--- src/rtl/timer_sched_pkg.sv ---
// Shared types and defaults for the timer slot scheduler.
package timer_sched_pkg;

    localparam int CNT_W_DEF = 32;
    localparam int NREQ_DEF  = 4;

    typedef enum logic [1:0] {
        IDLE  = 2'd0,
        LOAD  = 2'd1,
        COUNT = 2'd2,
        DONE  = 2'd3
    } state_t;

endpackage

--- src/rtl/timer_slot_scheduler_rr_arbiter.sv ---
// Combinational round-robin pick: first set request at or after ptr, wrapping.
module rr_arbiter
    import timer_sched_pkg::*;
#(
    parameter int NREQ  = NREQ_DEF,
    parameter int IDX_W = $clog2(NREQ)
) (
    input  logic [NREQ-1:0]  req,
    input  logic [IDX_W-1:0] ptr,
    output logic [NREQ-1:0]  win,
    output logic [IDX_W-1:0] win_idx
);

    logic             found;
    logic [IDX_W-1:0] cand;

    // Scan NREQ positions starting at the pointer; the first hit wins.
    always_comb begin
        found   = 1'b0;
        win     = '0;
        win_idx = '0;
        cand    = '0;
        for (int k = 0; k < NREQ; k++) begin
            cand = IDX_W'((int'(ptr) + k) % NREQ);
            if (!found && req[cand]) begin
                found        = 1'b1;
                win[cand]    = 1'b1;
                win_idx      = cand;
            end
        end
    end

endmodule

--- src/rtl/timer_slot_scheduler.sv ---
// One shared down-counter time-multiplexed between NREQ requesters.
//
//  state | meaning
//  IDLE  | waiting for any request; arbitration happens here
//  LOAD  | winner's delay just loaded, gnt pulse visible
//  COUNT | counting down; abort returns to IDLE without done
//  DONE  | done pulse for cur_idx visible, pointer advances on exit
module timer_slot_scheduler
    import timer_sched_pkg::*;
#(
    parameter int NREQ  = NREQ_DEF,
    parameter int CNT_W = CNT_W_DEF,
    parameter int IDX_W = $clog2(NREQ)
) (
    input  logic                  n0,
    input  logic                  n1,
    input  logic [NREQ-1:0]       req,
    input  logic [NREQ*CNT_W-1:0] req_load,
    input  logic                  abort,
    output logic [NREQ-1:0]       gnt,
    output logic [NREQ-1:0]       done,
    output logic                  busy,
    output logic [IDX_W-1:0]      cur_idx,
    output logic [CNT_W-1:0]      cnt_val
);

    state_t           state_q, state_d;
    logic [CNT_W-1:0] cnt_q, cnt_d;
    logic [IDX_W-1:0] idx_q, idx_d;
    logic [IDX_W-1:0] ptr_q, ptr_d;
    logic [NREQ-1:0]  gnt_q, gnt_d;
    logic [NREQ-1:0]  done_q, done_d;
    logic             busy_q, busy_d;

    logic [NREQ-1:0]  arb_win;
    logic [IDX_W-1:0] arb_idx;
    logic [CNT_W-1:0] load_sel;
    logic [IDX_W-1:0] ptr_after;

    rr_arbiter #(.NREQ(NREQ), .IDX_W(IDX_W)) u_arb (
        .req     (req),
        .ptr     (ptr_q),
        .win     (arb_win),
        .win_idx (arb_idx)
    );

    // Select the winner's delay with a one-hot mux and compute the next pointer.
    always_comb begin
        load_sel = '0;
        for (int i = 0; i < NREQ; i++) begin
            if (arb_win[i]) load_sel = req_load[i*CNT_W +: CNT_W];
        end
        ptr_after = (idx_q == IDX_W'(NREQ - 1)) ? '0 : idx_q + IDX_W'(1);
    end

    // Next-state and next-output logic; all outputs are registered from these.
    always_comb begin
        state_d = state_q;
        cnt_d   = cnt_q;
        idx_d   = idx_q;
        ptr_d   = ptr_q;
        gnt_d   = '0;
        done_d  = '0;
        case (state_q)
            IDLE: begin
                if (|req) begin
                    state_d = LOAD;
                    gnt_d   = arb_win;
                    idx_d   = arb_idx;
                    cnt_d   = load_sel;
                end
            end
            LOAD: state_d = COUNT;
            COUNT: begin
                // abort takes priority over expiry in the same cycle
                if (abort) begin
                    state_d = IDLE;
                    ptr_d   = ptr_after;
                end else if (cnt_q == '0) begin
                    state_d       = DONE;
                    done_d[idx_q] = 1'b1;
                end else begin
                    cnt_d = cnt_q - CNT_W'(1);
                end
            end
            DONE: begin
                state_d = IDLE;
                ptr_d   = ptr_after;
            end
            default: state_d = IDLE;
        endcase
        busy_d = (state_d != IDLE);
    end

    // State and output registers with synchronous reset.
    always_ff @(posedge n0) begin
        if (n1) begin
            state_q <= IDLE;
            cnt_q   <= '0;
            idx_q   <= '0;
            ptr_q   <= '0;
            gnt_q   <= '0;
            done_q  <= '0;
            busy_q  <= 1'b0;
        end else begin
            state_q <= state_d;
            cnt_q   <= cnt_d;
            idx_q   <= idx_d;
            ptr_q   <= ptr_d;
            gnt_q   <= gnt_d;
            done_q  <= done_d;
            busy_q  <= busy_d;
        end
    end

    assign gnt     = gnt_q;
    assign done    = done_q;
    assign busy    = busy_q;
    assign cur_idx = idx_q;
    assign cnt_val = cnt_q;

endmodule

--- config.mk ---
export PLATFORM = asap7
export DESIGN_NAME = timer_slot_scheduler
export DESIGN_NICKNAME = d
export VERILOG_FILES = /design/src/rtl/timer_sched_pkg.sv /design/src/rtl/timer_slot_scheduler_rr_arbiter.sv /design/src/rtl/timer_slot_scheduler.sv
export SDC_FILE = /design/constraint.sdc
export NUM_CORES = 1
export LEC_CHECK = 0
export BUFFER_PORTS_ARGS = -buffer_cell BUFx4_ASAP7_75t_R
export CORE_ASPECT_RATIO = 0.5
export CORE_MARGIN = 1.5
export CORE_UTILIZATION = 51
export CORNER = BC
export CTS_BUF_LIST = BUFx8_ASAP7_75t_R BUFx16f_ASAP7_75t_R
export CTS_CLUSTER_DIAMETER = 15
export CTS_CLUSTER_SIZE = 10
export DETAILED_ROUTE_END_ITERATION = 8
export PLACE_DENSITY = 0.84
export RECOVER_POWER = 100
export SYNTH_ARGS = -nofsm -noshare
export SYNTH_HDL_FRONTEND = slang
export SYNTH_SLANG_ARGS = --single-unit
--- constraint.sdc ---
# times in ps, capacitances in fF
create_clock -name n0 -period 450 [get_ports n0]
set_input_delay 45 -clock n0 [delete_from_list [all_inputs] [get_ports n0]]
set_output_delay 45 -clock n0 [all_outputs]
set_load 5 [all_outputs]
==> results by stage, run 1 <==
Status:
- The flow ran to the end, and the final reports show no timing, DRC or antenna violations.

Power:
- The sequential fraction of design power is between 30% and 40%.
- The switching part of the total power is a little over a third.
- The internal portion of the total power is 455 uW.
- Power spread over the standard cell area amounts to between 10000 and 15000 nW/um2.
- The static leakage is between 40 and 50 nW.
- The part of the power in the clock network is about 18%.
- For this design the total switching power over the nets is 249 uW.
- Combinational logic is responsible for approximately half of the overall power.
- The maximum resistive drop on vdd is ~3.2 mV.

Drt:
- The total routed wirelength is between 1.5 and 2 mm.
- Wire segments on M4 add up to between 150 and 200 um in the final route.
- The first detailed-routing pass took 4 iterations.
- The total via count after detailed routing is between 5k and 6k.
- The DRC violation total after the first TritonRoute iteration is about 160.
- After detailed routing, the number of vias per cell comes to slightly above 8.
- Summed over all nets, wire length on M3 after detailed routing comes to ~700 um.
- The count of nets left with antenna violations once routing finished came out at 0.
- The number of design rule violations left after detail routing is 0.
- Dividing the detail-routed wire length by the instance count gives between 2 and 3 um.
- The detailed router put a total of ~560 um of wire on M2.

STA:
- The post-route minimum period is approximately 370 ps.
- Setup slack closes at 75.9 ps.
- Setup repair after global routing left no endpoint under its margin.
- At the pin with the least slew margin, the transition time is roughly 180 ps.
- The count of endpoints failing hold in the final timing report is 0.
- The worst path uses 83.1% of the clock period.
- The maximum clock skew at final layout is 2.35 ps.
- The worst pin sits at a relative slew slack of 42.6%.
- The maximum clock frequency is 2.67 GHz.
- Setup total negative slack on the finished layout was measured at 0 ps.
- The count of final setup violators is 0.
- The max-slew violation count was 0.

Floorplanning:
- The die extent in y is 10.2 um.
- The initialized floorplan defines 26 standard-cell rows.
- For this configuration, the core starts out at a cell density of between 50% and 60%.
- The I/O pin count is 178.
- In this run the standard cell core region covers around 100 um2.
- The die outline area is about 180 um2.
- The overall die width is approximately 17 um.

Setup path:
- The maximum fanout along the worst path is 30.
- The signal on the critical path passes through AND5x1 -> AND4x1 -> AND5x1 -> OAI21x1 -> NAND2x1 -> OAI21x1.
- The startpoint class of the critical path is a flip-flop.
- For this run, the slowest stage of the critical path takes ~84 ps.
- Among all stages on the critical path, the largest delay is contributed by NAND2x1_ASAP7_75t_R.
- The critical path is of the reg2reg type.
- The kind of end point of the critical path is a flip-flop.
- The worst register-to-register path has a depth of 6.
- At the worst endpoint, the arrival time is between 400 and 500 ps.
- The required time at the worst-slack endpoint is around 480 ps.

Synthesis:
- The mapped netlist covers ~52 um2.
- After synthesis, the netlist uses 33 different library cells.
- The cell count after synthesis is 417.
- After synthesis the netlist holds a flip-flop and latch count of 47.
- The mean post-synth cell area is around 0.13 um2.
- For this run, the number of Yosys warnings is 1.
- The synthesized net count is between 500 and 600.
- For this run, the register share of the synthesized area comes to a little over a quarter.

Run:
- The reported max-cap violation count is 0.

Final layout:
- The count of inserted antenna diode cells is 0.
- The flip-flop and latch area is around 14 um2.
- In the layout the commonest cells are 177 x BUFx4_ASAP7_75t_R, 53 x INVx1_ASAP7_75t_R, 47 x DFFHQNx1_ASAP7_75t_R.
- The fraction of final layout cells sized beyond drive strength 1 is 48.9%.
- The number of filler cells placed in the layout is 570.
- Leaving out fill and tap cells, the most frequent cell in the layout is BUFx4_ASAP7_75t_R.
- The area overhead of the layout relative to synthesis is 34.0%.
- The area of the multi-input gates is about 33 um2.
- The number of nets at the end of the flow is ~700.

GRT:
- The first global-routing pass estimated around 2.3 mm of wire.
- The maximum number of pins on one net before global-route repair is 34.
- Global routing consumed, over all layers together, 10.3% of the routing resources.
- The final global-route overflow total is 0.
- The number of global-route vias before repair is approximately 4.6k.

CTS:
- Clock tree synthesis inserted a total of 5 buffers.
- TritonCTS built the clock tree.
- The clock-pin slew reported for the worst setup and hold paths after clock tree synthesis is between 10 and 15 ps.
- Post-CTS timing repair inserted 0 buffers for setup.
- The clock root buffer master is BUFx8_ASAP7_75t_R.
- Hold repair after CTS inserted 0 buffers.
- The quantity of gates resized following cts is 0.
- Counting every sink on the clock net gives 47.
- The clock latency on the worst-skew pair is 37 ps.
- The maximum buffer depth of the clock tree is 2.
- The number of H-tree levels is 2.

Worst hold path:
- The number of cells traversed by the worst hold path is 2.
- The path class of the tightest hold or removal check is in2reg.

Place:
- The placed wire-length estimate is around 1.2 mm.
- The pre-CTS setup slack is around 110 ps.
- The count of input and output buffers is between 150 and 200.
- At the end of routability-driven placement, the weighted congestion stood at roughly 0.55.
## metal layers
layer  up-vias  global-route usage, %  part of all wire [%]
M7           -                      0                     0
M6           0                      0                     0
M5           0                   4.03                   8.0
M4         136                   3.77                    12
M3         415                   19.8                    45
M2        2670                   22.5                    35
M1        1912                      -                     -
## cell families (layout without fill, tap and decap cells)
logic type / after synthesis / in the layout / share of synthesized area [%]
compound gates: 173 / 173 / 41.9
xor+xnor: 18 / 18 / 5.50
buf+inv: 88 / 238 / 9.45
flops: 47 / 47 / 26.1
simple gates: 91 / 91 / 17.1
## power groups by stage
stage / Sequential [mW] / Combinational, mW / Clock, mW
after floorplan: 0.219 / 0.272 / 0
after global placement: 0.226 / 0.358 / 0
after detailed placement: 0.226 / 0.360 / 0
after CTS: 0.222 / 0.361 / 0.124
after global routing: 0.222 / 0.372 / 0.129
final: 0.221 / 0.360 / 0.123
## sequential cells by signal (all words and copies together) (netlist names)
signal and count:
busy 1, ptr_q 2, state_q 2, cnt_val 32
done 4, cur_idx 2, gnt 4
## per-stage QoR
| stage | utilization, % | instance area (um2) | cells | power (mW) | hold slack (ps) |
|---|---|---|---|---|---|
| 2_1_floorplan | - | 52.5 | 417 | 0.492 | 45.6 |
| 3_3_place_gp | 69.2 | 69.5 | 611 | 0.584 | 47.7 |
| 3_5_place_dp | 69.2 | 69.5 | 611 | 0.587 | 48.4 |
| 4_1_cts | 70.4 | 70.7 | 619 | 0.706 | 30.5 |
| 5_1_grt | 70.0 | 70.3 | 619 | 0.723 | 29.9 |
| 6_report | 70.0 | 70.3 | 619 | 0.704 | 29.8 |
## Yosys cell counts
| library cell | instances | area, um2 |
|---|---|---|
| AO222x2_ASAP7_75t_R | 25 | 4.37 |
| OAI22x1_ASAP7_75t_R | 11 | 1.60 |
| AND5x2_ASAP7_75t_R | 2 | 0.583 |
| AO32x1_ASAP7_75t_R | 20 | 2.33 |
| OA21x2_ASAP7_75t_R | 12 | 1.22 |
| AOI211x1_ASAP7_75t_R | 3 | 0.525 |
| NAND2x1_ASAP7_75t_R | 13 | 1.14 |
| AND5x1_ASAP7_75t_R | 6 | 0.700 |
| AOI21x1_ASAP7_75t_R | 4 | 0.467 |
| DFFHQNx1_ASAP7_75t_R | 47 | 13.7 |
| OR4x1_ASAP7_75t_R | 1 | 0.102 |
| BUFx3_ASAP7_75t_R | 3 | 0.262 |
| OA211x2_ASAP7_75t_R | 12 | 1.40 |
| XNOR2x2_ASAP7_75t_R | 17 | 2.73 |
| OR3x1_ASAP7_75t_R | 13 | 1.14 |
| INVx1_ASAP7_75t_R | 51 | 2.23 |
| OA22x2_ASAP7_75t_R | 6 | 0.875 |
| OA221x2_ASAP7_75t_R | 1 | 0.233 |
| AND4x1_ASAP7_75t_R | 13 | 1.33 |
| NOR2x1_ASAP7_75t_R | 7 | 0.612 |
| AO221x1_ASAP7_75t_R | 22 | 3.21 |
| AO21x1_ASAP7_75t_R | 38 | 3.32 |
| AND3x1_ASAP7_75t_R | 16 | 1.40 |
| BUFx2_ASAP7_75t_R | 33 | 2.41 |
| AND2x2_ASAP7_75t_R | 14 | 1.22 |
| AOI221x1_ASAP7_75t_R | 1 | 0.204 |
| NAND2x2_ASAP7_75t_R | 1 | 0.146 |
| OA31x2_ASAP7_75t_R | 1 | 0.219 |
| INVx2_ASAP7_75t_R | 1 | 0.0583 |
| OAI21x1_ASAP7_75t_R | 17 | 1.98 |
| NAND3x1_ASAP7_75t_R | 2 | 0.321 |
| XOR2x2_ASAP7_75t_R | 1 | 0.160 |
| OR2x2_ASAP7_75t_R | 3 | 0.262 |
## worst max-delay path: cells and delay by family, from the launching register on
| family | cells | cell delay, ps |
|---|---|---|
| DFF | 1 | 51 |
| and+or+nand+nor | 4 | 230 |
| AOI/OAI and AO/OA | 2 | 71 |
## worst paths after layout
kind	from	to	slack, ps
worst max register to register	cnt_val[0]	cnt_val[9]	76
worst max-delay path	cnt_val[0]	cnt_val[9]	76
worst min-delay path	n1	cur_idx[0]	30
worst min register to register	cnt_val[31]	cnt_val[31]	49
## area by class of cell
cell class                      instances  area share, %
Clock buffer                            7           1.74
Tap cell                               52           2.16
Inverter                               52           3.23
Clock inverter                          1         0.0622
Multi-Input combinational cell        282           47.5
Sequential cell                        47           19.5
Timing Repair Buffer                  178           25.8
Power figures use the tool's default switching activity.
==> run 2, diff against run 1 <==
--- a/config.mk
+++ b/config.mk
@@ -8,13 +8,13 @@
 export BUFFER_PORTS_ARGS = -buffer_cell BUFx4_ASAP7_75t_R
 export CORE_ASPECT_RATIO = 0.5
 export CORE_MARGIN = 1.5
-export CORE_UTILIZATION = 51
+export CORE_UTILIZATION = 45
 export CORNER = BC
 export CTS_BUF_LIST = BUFx8_ASAP7_75t_R BUFx16f_ASAP7_75t_R
 export CTS_CLUSTER_DIAMETER = 15
 export CTS_CLUSTER_SIZE = 10
 export DETAILED_ROUTE_END_ITERATION = 8
-export PLACE_DENSITY = 0.84
+export PLACE_DENSITY = 0.79
 export RECOVER_POWER = 100
 export SYNTH_ARGS = -nofsm -noshare
 export SYNTH_HDL_FRONTEND = slang
==> constraint.sdc (replaced) <==
# times in ps, capacitances in fF
create_clock -name n0 -period 320 [get_ports n0]
set_input_delay 32 -clock n0 [delete_from_list [all_inputs] [get_ports n0]]
set_output_delay 32 -clock n0 [all_outputs]
set_load 5 [all_outputs]
==> results by stage, run 2 (synthesized netlist as in run 1, its figures left out) <==
Drt:
- The number of routed nets with antenna violations is 0.
- For this run, design rule violations remaining after detail routing come to 0.
- After detailed routing, the wire length on M2 is 599 um.
- The total routed wirelength is approximately 1.6 mm.
- The number of iterations in the first detailed-routing pass is 4.
- In the detailed route, the total length drawn on M4 is between 150 and 200 um.
- After detailed routing, the average wire length per cell comes to about 2.5 um.
- For this block, the via count after detailed routing is just over 5k.
- The post-detailed-route via-to-cell ratio is approximately 8.3.
- After detailed routing, the M3 layer carries ~700 um of wire.
- The DRC violation total after the first TritonRoute iteration is 140.

CTS:
- The total clock buffers created by CTS is 5.
- The clock reaches the later pin of the worst-skew pair after 38 ps.
- TritonCTS built the clock tree.
- The cts-stage hold buffer count is 0.
- Once the clock tree was built, the resizer swapped 0 gates to a different size.
- After clock tree synthesis, the setup repair step added 0 buffers.
- The clock passes through at most 2 buffers.
- The H-tree generated during clock tree synthesis spans 2 levels.
- The clock root buffer master is BUFx8_ASAP7_75t_R.
- After clock tree synthesis, the clock-pin slew on the worst setup and hold paths is 14 ps.
- The total clock sinks is 47.

Final layout:
- The library cell used most frequently in the layout, excluding fill and tap cells, is BUFx4_ASAP7_75t_R.
- The number of antenna diodes in the final layout is 0.
- The net count of the finished layout is 707.
- After filler insertion, the fill cell instance count of the layout stands at between 600 and 700.
- The post-route netlist has between 40% and 50% of its cells at a drive strength greater than 1.
- The register with the most flip-flops in the layout has 32 of them.
- In the layout the commonest cells are 177 x BUFx4_ASAP7_75t_R, 53 x INVx1_ASAP7_75t_R, 47 x DFFHQNx1_ASAP7_75t_R.
- The area overhead of the layout relative to synthesis is 35.6%.

Setup path:
- Walking the worst path, the cells encountered are AND4x1 -> AND5x1 -> AND5x1 -> OAI21x1 -> BUFx2 -> NAND2x2 -> OAI21x1.
- STA puts the critical path data arrival time at ~310 ps.
- The maximum fanout along the worst path is 11.
- The number of buffers and inverters on the critical path is 1.
- The critical path in this run is classified as reg2reg.
- The delay contributed by the slowest stage of the critical path is roughly 54 ps.
- The required time at the worst-slack endpoint is ~350 ps.
- The worst setup path is launched from a flip-flop.
- For this design, the slowest cell found on the critical path is DFFHQNx1_ASAP7_75t_R.
- The kind of end point of the critical path is a flip-flop.
- The cell family with the largest share of critical-path delay is simple AND/OR/NAND/NOR gates.

GRT:
- The global-route wire length before repair is approximately 2.4 mm.
- In the global route stage, overall resource usage came out at a little under a tenth.
- The number of global-route vias before repair is between 4k and 5k.
- The final global-route overflow total is 0.
- Entering global routing, the biggest net connects 34 pins.

Floorplanning:
- The starting utilization of the core area is 47.3%.
- In this run the vertical extent of the chip is around 11 um.
- In this run the horizontal extent of the chip is around 18 um.
- The initialized floorplan defines 27 standard-cell rows.
- The die outline area is ~190 um2.
- The total area inside the core boundary comes to roughly 110 um2.
- The I/O pin count is between 150 and 200.

STA:
- The final worst-path cycle share is between 80 and 90%.
- For the final database, setup skew stands at roughly 2.7 ps.
- The worst slack on hold paths is ~17 ps.
- The count of endpoints failing hold in the final timing report came to 0.
- The post-route minimum period is approximately 280 ps.
- The worst slew slack as a fraction of its limit is 65.8%.
- Derived from the worst setup path, the maximum achievable clock frequency is roughly 3.6 GHz.
- Setup repair after global routing left no endpoint under its margin.
- The transition time at the pin with the least slew margin is between 100 and 150 ps.
- The max-slew violation count came to 0.
- Setup violations remaining at the end of the flow were counted as 0.
- The smallest setup slack after layout is around 44 ps.
- In the final timing run, aggregate negative setup slack is 0 ps.

Place:
- Port buffering added about 180 buffers.
- Timing analysis after detailed placement gives a worst setup slack of 55.8 ps.
- At the end of routability-driven placement, the weighted congestion stood at about 0.55.
- The wire-length estimate of the detail-placed layout is roughly 1.3 mm.

Power:
- The total power of the final layout is approximately 1000 uW.
- IR analysis of the VDD net gives a maximum drop of between 4 and 5 mV.
- Dividing total power by cell area gives a power density of between 10000 and 15000 nW/um2.
- In this run the static leakage power is 44.7 nW.

Worst hold path:
- The tightest min-delay check is of the in2reg type.

Status:
- The flow ran to the end, and the final reports show no timing, DRC or antenna violations.

Run:
- The reported max-cap violation count is 0.
[run 2: cell types whose count changed in the layout (fill, tap and decap cells not counted)]
cell and delta:
BUFx3_ASAP7_75t_R +3, BUFx2_ASAP7_75t_R +2, NAND2x1_ASAP7_75t_R -1, NAND2x2_ASAP7_75t_R +1, AND5x2_ASAP7_75t_R +1, AND5x1_ASAP7_75t_R -1
BUFx6f_ASAP7_75t_R +1
[run 2: worst reg2reg max path: cells and delay by family, from the launching register on]
kind	cells	stage delay (ps)
compound gates	2	35
buf+inv	1	38
flops	1	54
simple gates	4	148
[run 2: metrics by stage]
step	util, %	cell area (um2)	std cells
2_1_floorplan	-	52.5	417
3_3_place_gp	63.2	70.1	619
3_5_place_dp	63.2	70.1	619
4_1_cts	64.3	71.4	627
5_1_grt	64.1	71.2	627
6_report	64.1	71.2	627
[run 2: per-layer routing]
layer  global-route usage, %  part of all wire (%)
M4                      3.47                    10
M2                      20.6                    38
M5                      4.04                   8.2
M7                         0                     0
M6                         0                     0
M3                      17.8                    44
[run 2: layout make-up]
class,count,area [um2],area share (%)
clock buffer,7,1.22,1.72
clock inverter,1,0.0437,0.0615
inverter,52,2.27,3.20
multi-input combinational,282,33.6,47.3
sequential,47,13.7,19.3
tap,54,1.57,2.21
timing repair buffer,184,18.7,26.3
[run 2: final timing paths]
kind / slack, ps / from / depth (start not counted) / end
worst max-delay path: 44 / cnt_val[15] / 7 / cnt_val[16]
worst min-delay path: 17 / n1 / 2 / cur_idx[0]
worst max register to register: 44 / cnt_val[15] / 7 / cnt_val[16]
worst min register to register: 48 / cur_idx[1] / 1 / done[1]
[run 2: where the power goes]
group | leakage [nW] | total (mW) | internal (mW) | switching [mW]
Sequential | 7.62 | 0.311 | 0.269 | 0.0418
Combinational | 36.0 | 0.510 | 0.273 | 0.237
Clock | 1.08 | 0.174 | 0.0996 | 0.0747
==> run 3, diff against run 2 <==
--- a/config.mk
+++ b/config.mk
@@ -5,16 +5,17 @@
 export SDC_FILE = /design/constraint.sdc
 export NUM_CORES = 1
 export LEC_CHECK = 0
+export ABC_AREA = 1
 export BUFFER_PORTS_ARGS = -buffer_cell BUFx4_ASAP7_75t_R
 export CORE_ASPECT_RATIO = 0.5
 export CORE_MARGIN = 1.5
-export CORE_UTILIZATION = 45
+export CORE_UTILIZATION = 51
 export CORNER = BC
 export CTS_BUF_LIST = BUFx8_ASAP7_75t_R BUFx16f_ASAP7_75t_R
 export CTS_CLUSTER_DIAMETER = 15
 export CTS_CLUSTER_SIZE = 10
 export DETAILED_ROUTE_END_ITERATION = 8
-export PLACE_DENSITY = 0.79
+export PLACE_DENSITY = 0.81
 export RECOVER_POWER = 100
 export SYNTH_ARGS = -nofsm -noshare
 export SYNTH_HDL_FRONTEND = slang
==> constraint.sdc (replaced) <==
# times in ps, capacitances in fF
create_clock -name n0 -period 310 [get_ports n0]
set_input_delay 31 -clock n0 [delete_from_list [all_inputs] [get_ports n0]]
set_output_delay 31 -clock n0 [all_outputs]
set_load 5 [all_outputs]
==> results by stage, run 3 <==
Status:
- The run finished with clean final reports.

CTS:
- Clock tree synthesis found a total of 47 sinks.
- TritonCTS built the clock tree.
- Clock-pin slew was measured on the worst setup and hold paths at 15 ps.
- The total clock buffers created by CTS is 5.
- Clock tree synthesis selected as its root buffer the cell BUFx8_ASAP7_75t_R.
- The clock passes through at most 2 buffers.
- Clock latency on the worst-skew pair, taken at its later pin, is around 39 ps.
- Buffers inserted to repair hold after CTS numbered 0.
- The number of H-tree levels is 2.
- Post-CTS timing repair inserted 0 buffers for setup.

Synthesis:
- The synthesized netlist occupies a cell area of a little under 70 um2.
- The number of nets handed over by synthesis was roughly 760.
- After Yosys synthesis, XOR and XNOR cells account for less than 1% of the synthesized area.
- Summed over its instances, the top area cell type makes up 19.9% of the synthesized netlist area.
- The library cell occupying the most area in the post-synthesis netlist is DFFHQNx1_ASAP7_75t_R.
- The cell count after synthesis is between 600 and 700.
- Sequential elements use roughly 20% of the synthesized area.
- The most used flip-flop cell after synthesis is DFFHQNx1_ASAP7_75t_R.
- The synthesized design contains between 40 and 50 register bits.
- The number of warnings issued by yosys is 1.
- By count the netlist is led by 112 x AOI21x1_ASAP7_75t_R, 102 x NAND2x1_ASAP7_75t_R, 89 x INVx1_ASAP7_75t_R.
- The mean post-synth cell area is 0.110 um2.
- The synthesized netlist devotes 37.3% of its cell area to compound gates.
- The synthesized netlist devotes a little under a third of its cell area to simple gates.
- By area, the combinational part of the netlist is dominated by compound AO/OA/AOI/OAI gates.
- Of the total synthesized cell area, the portion taken by full adders, half adders and majority gates is 0%.
- The most used standard cell by instance count after synthesis is AOI21x1_ASAP7_75t_R.
- The number of different library cells used by synthesis comes to 30.
- Sorting the synthesized cells by area gives the leading types as DFFHQNx1_ASAP7_75t_R 20%, AOI21x1_ASAP7_75t_R 19%, NAND2x1_ASAP7_75t_R 13%, OAI21x1_ASAP7_75t_R 12%, INVx1_ASAP7_75t_R 5.6%.
- The fraction of registers with async set or reset after synthesis is 0%.

STA:
- Setup repair after global routing left no endpoint under its margin.
- The maximum clock frequency is between 3 and 4 GHz.
- The post-route minimum period is a little under 300 ps.
- For the pin with the worst max-slew slack, the measured transition is approximately 100 ps.
- The count of endpoints failing hold in the final timing report came to 0.
- The maximum clock skew at final layout is approximately 2.5 ps.
- Setup violations remaining at the end of the flow were counted as 0.
- The max-slew violation count came to 0.
- The setup TNS is 0 ps.
- Of the available clock period, the critical path in the final layout requires 95.7%.
- The worst slew slack as a fraction of its limit is around 67%.

Final layout:
- Leaving out fill and tap cells, the most frequent cell in the layout is BUFx4_ASAP7_75t_R.
- From synthesis to final layout, the design area changed by 29.7%.
- The flip-flop and latch area is about 14 um2.
- The register with the most flip-flops in the layout has 32 of them.
- The number of filler cells placed in the layout is 760.
- The fraction of final layout cells sized beyond drive strength 1 is between 30% and 40%.
- For this run, the post-layout net count is ~930.
- Once layout is complete, the cells apart from fillers number approximately 860.
- Summing all multi-input logic gate instances after layout gives approximately 48 um2.
- The count of inserted antenna diode cells is 0.
- The top cell types in the final layout, fill and taps aside, are 177 x BUFx4_ASAP7_75t_R, 112 x AOI21x1_ASAP7_75t_R, 102 x NAND2x1_ASAP7_75t_R.

Place:
- In this run the tool buffered the top-level ports with 177 buffer cells.
- The number of placed instances with taps included is 850.
- The routability congestion estimate is a little under 0.6.
- Detailed placement ended at an HPWL of 1.49 mm.

Floorplanning:
- 178 I/O pins were placed.
- The die outline area is 218 um2.
- In this run the vertical extent of the chip is 11.2 um.
- The starting utilization of the core area is roughly half.
- The overall die width is ~20 um.
- The core outline area is roughly 130 um2.
- The floorplan has 30 rows.

Setup path:
- The critical path arrival is 333 ps.
- The cell that appears most often on the critical path is NAND2x1_ASAP7_75t_R.
- The startpoint identified for the worst register-to-register timing path is ptr_q[0].
- The slowest stage cell on the critical path is DFFHQNx2_ASAP7_75t_R.
- The worst path buffer plus inverter count is 2.
- Traced cell by cell, the critical path runs through XNOR2x2 -> INVx1 -> NOR2x1 -> OAI21x1 -> NOR2x2 -> NAND2x1 -> NAND2x1 -> BUFx6f -> NAND2x1 -> NAND3x1 -> OAI21x1 -> AOI21x1.
- STA classifies the critical path endpoint as a flip-flop.
- The critical path starts at ptr_q[0].
- The delay contributed by the slowest stage of the critical path is 54 ps.
- The setup check on the worst reg-to-reg path leaves a slack of approximately 13 ps.
- The worst setup path is launched from a flip-flop.
- The maximum fanout along the worst path is 32.
- The cell family with the largest share of critical-path delay is simple AND/OR/NAND/NOR gates.
- The worst reg2reg path endpoint is cnt_val[19].
- The critical path in this run is classified as reg2reg.
- The worst register-to-register path has a depth of 12.
- The required time at the worst-slack endpoint is about 350 ps.

Drt:
- The DRC violation total after the first TritonRoute iteration is between 100 and 150.
- For this block, the routed nets add up to ~1.8 mm of wire.
- The average routed wire per standard cell is between 2 and 2.5 um.
- Across all layers, the routed design uses slightly above 6k vias.
- The number of routed nets with antenna violations is 0.
- The number of design rule violations left after detail routing is 0.
- The post-detailed-route via-to-cell ratio is roughly 7.
- The pre-antenna-repair detailed-routing pass consisted of 3 iterations.

GRT:
- The final global-route overflow total is 0.
- For this run, the total global-route usage over all layers was measured as about a tenth.
- The global-route wire length before repair is about 2.8 mm.
- The number of global-route vias before repair came to 5913.
- Entering global routing, the biggest net connects 33 pins.

Run:
- The reported max-cap violation count is 0.

Worst hold path:
- The number of cells traversed by the worst hold path is 2.
- In this run the most critical hold path is launched from n1.
- The worst hold path belongs to the class in2reg.
- The worst hold endpoint is busy.

Power:
- The maximum resistive drop on vdd is about 7.3 mV.
- The total power of the final layout is 1.48 mW.
- Dividing total power by cell area gives a power density of between 15000 and 20000 nW/um2.
- The static leakage is 56.2 nW.
## run 3: how the worst max path moves through the flow
stage	endpoint	cells after the start
5_1_grt	cnt_val[11]	12
4_1_cts	cnt_val[12]	13
2_1_floorplan	cnt_val[22]	14
3_5_place_dp	cnt_val[12]	13
6_report	cnt_val[19]	12
3_3_place_gp	cnt_val[3]	13
## run 3: layer usage
| metal | global-route usage (%) | part of all wire [%] | wire, um |
|---|---|---|---|
| M7 | 0 | 0 | 0 |
| M6 | 0 | 0 | 0 |
| M3 | 20.1 | 47 | 846 |
| M4 | 2.76 | 9.8 | 175 |
| M2 | 20.5 | 34 | 604 |
| M5 | 5.21 | 9.3 | 166 |
## run 3: metrics by stage
| stage | setup slack, ps | hold slack [ps] | area [um2] | util [%] |
|---|---|---|---|---|
| floorplan | 41.7 | 44.3 | 68.9 | - |
| detailed placement | 10.5 | 48.1 | 88.1 | 66.2 |
| global placement | 16.9 | 47.9 | 88.1 | 66.2 |
| CTS | 11.5 | 5.78 | 89.5 | 67.3 |
| global route | 3.18 | 5.47 | 89.4 | 67.2 |
| finish | 13.5 | 7.04 | 89.4 | 67.2 |
## run 3: repair_timing
action | 4_1_cts | 5_1_grt
endpoints found under the hold margin | 0 | 0
setup endpoints to repair | 0 | 8
gates resized for setup | 0 | 1
## run 3: cell families after synthesis
logic type | after synthesis
and+or+nand+nor | 216
DFF | 47
buffers and inverters | 129
xor gates and xnor gates | 4
AOI/OAI and AO/OA | 231
## run 3: layout make-up
type | instances | area share, %
Multi-Input combinational cell | 451 | 53.5
Timing Repair Buffer | 201 | 23.0
Sequential cell | 47 | 15.3
Inverter | 91 | 4.50
Tap cell | 60 | 1.96
Clock buffer | 7 | 1.53
Clock inverter | 1 | 0.114
## run 3: report_power, final
group	switching [mW]	internal (mW)	total [mW]
registers	0.0477	0.306	0.354
clock network	0.0881	0.119	0.207
logic	0.546	0.377	0.923
total	0.682	0.802	1.48
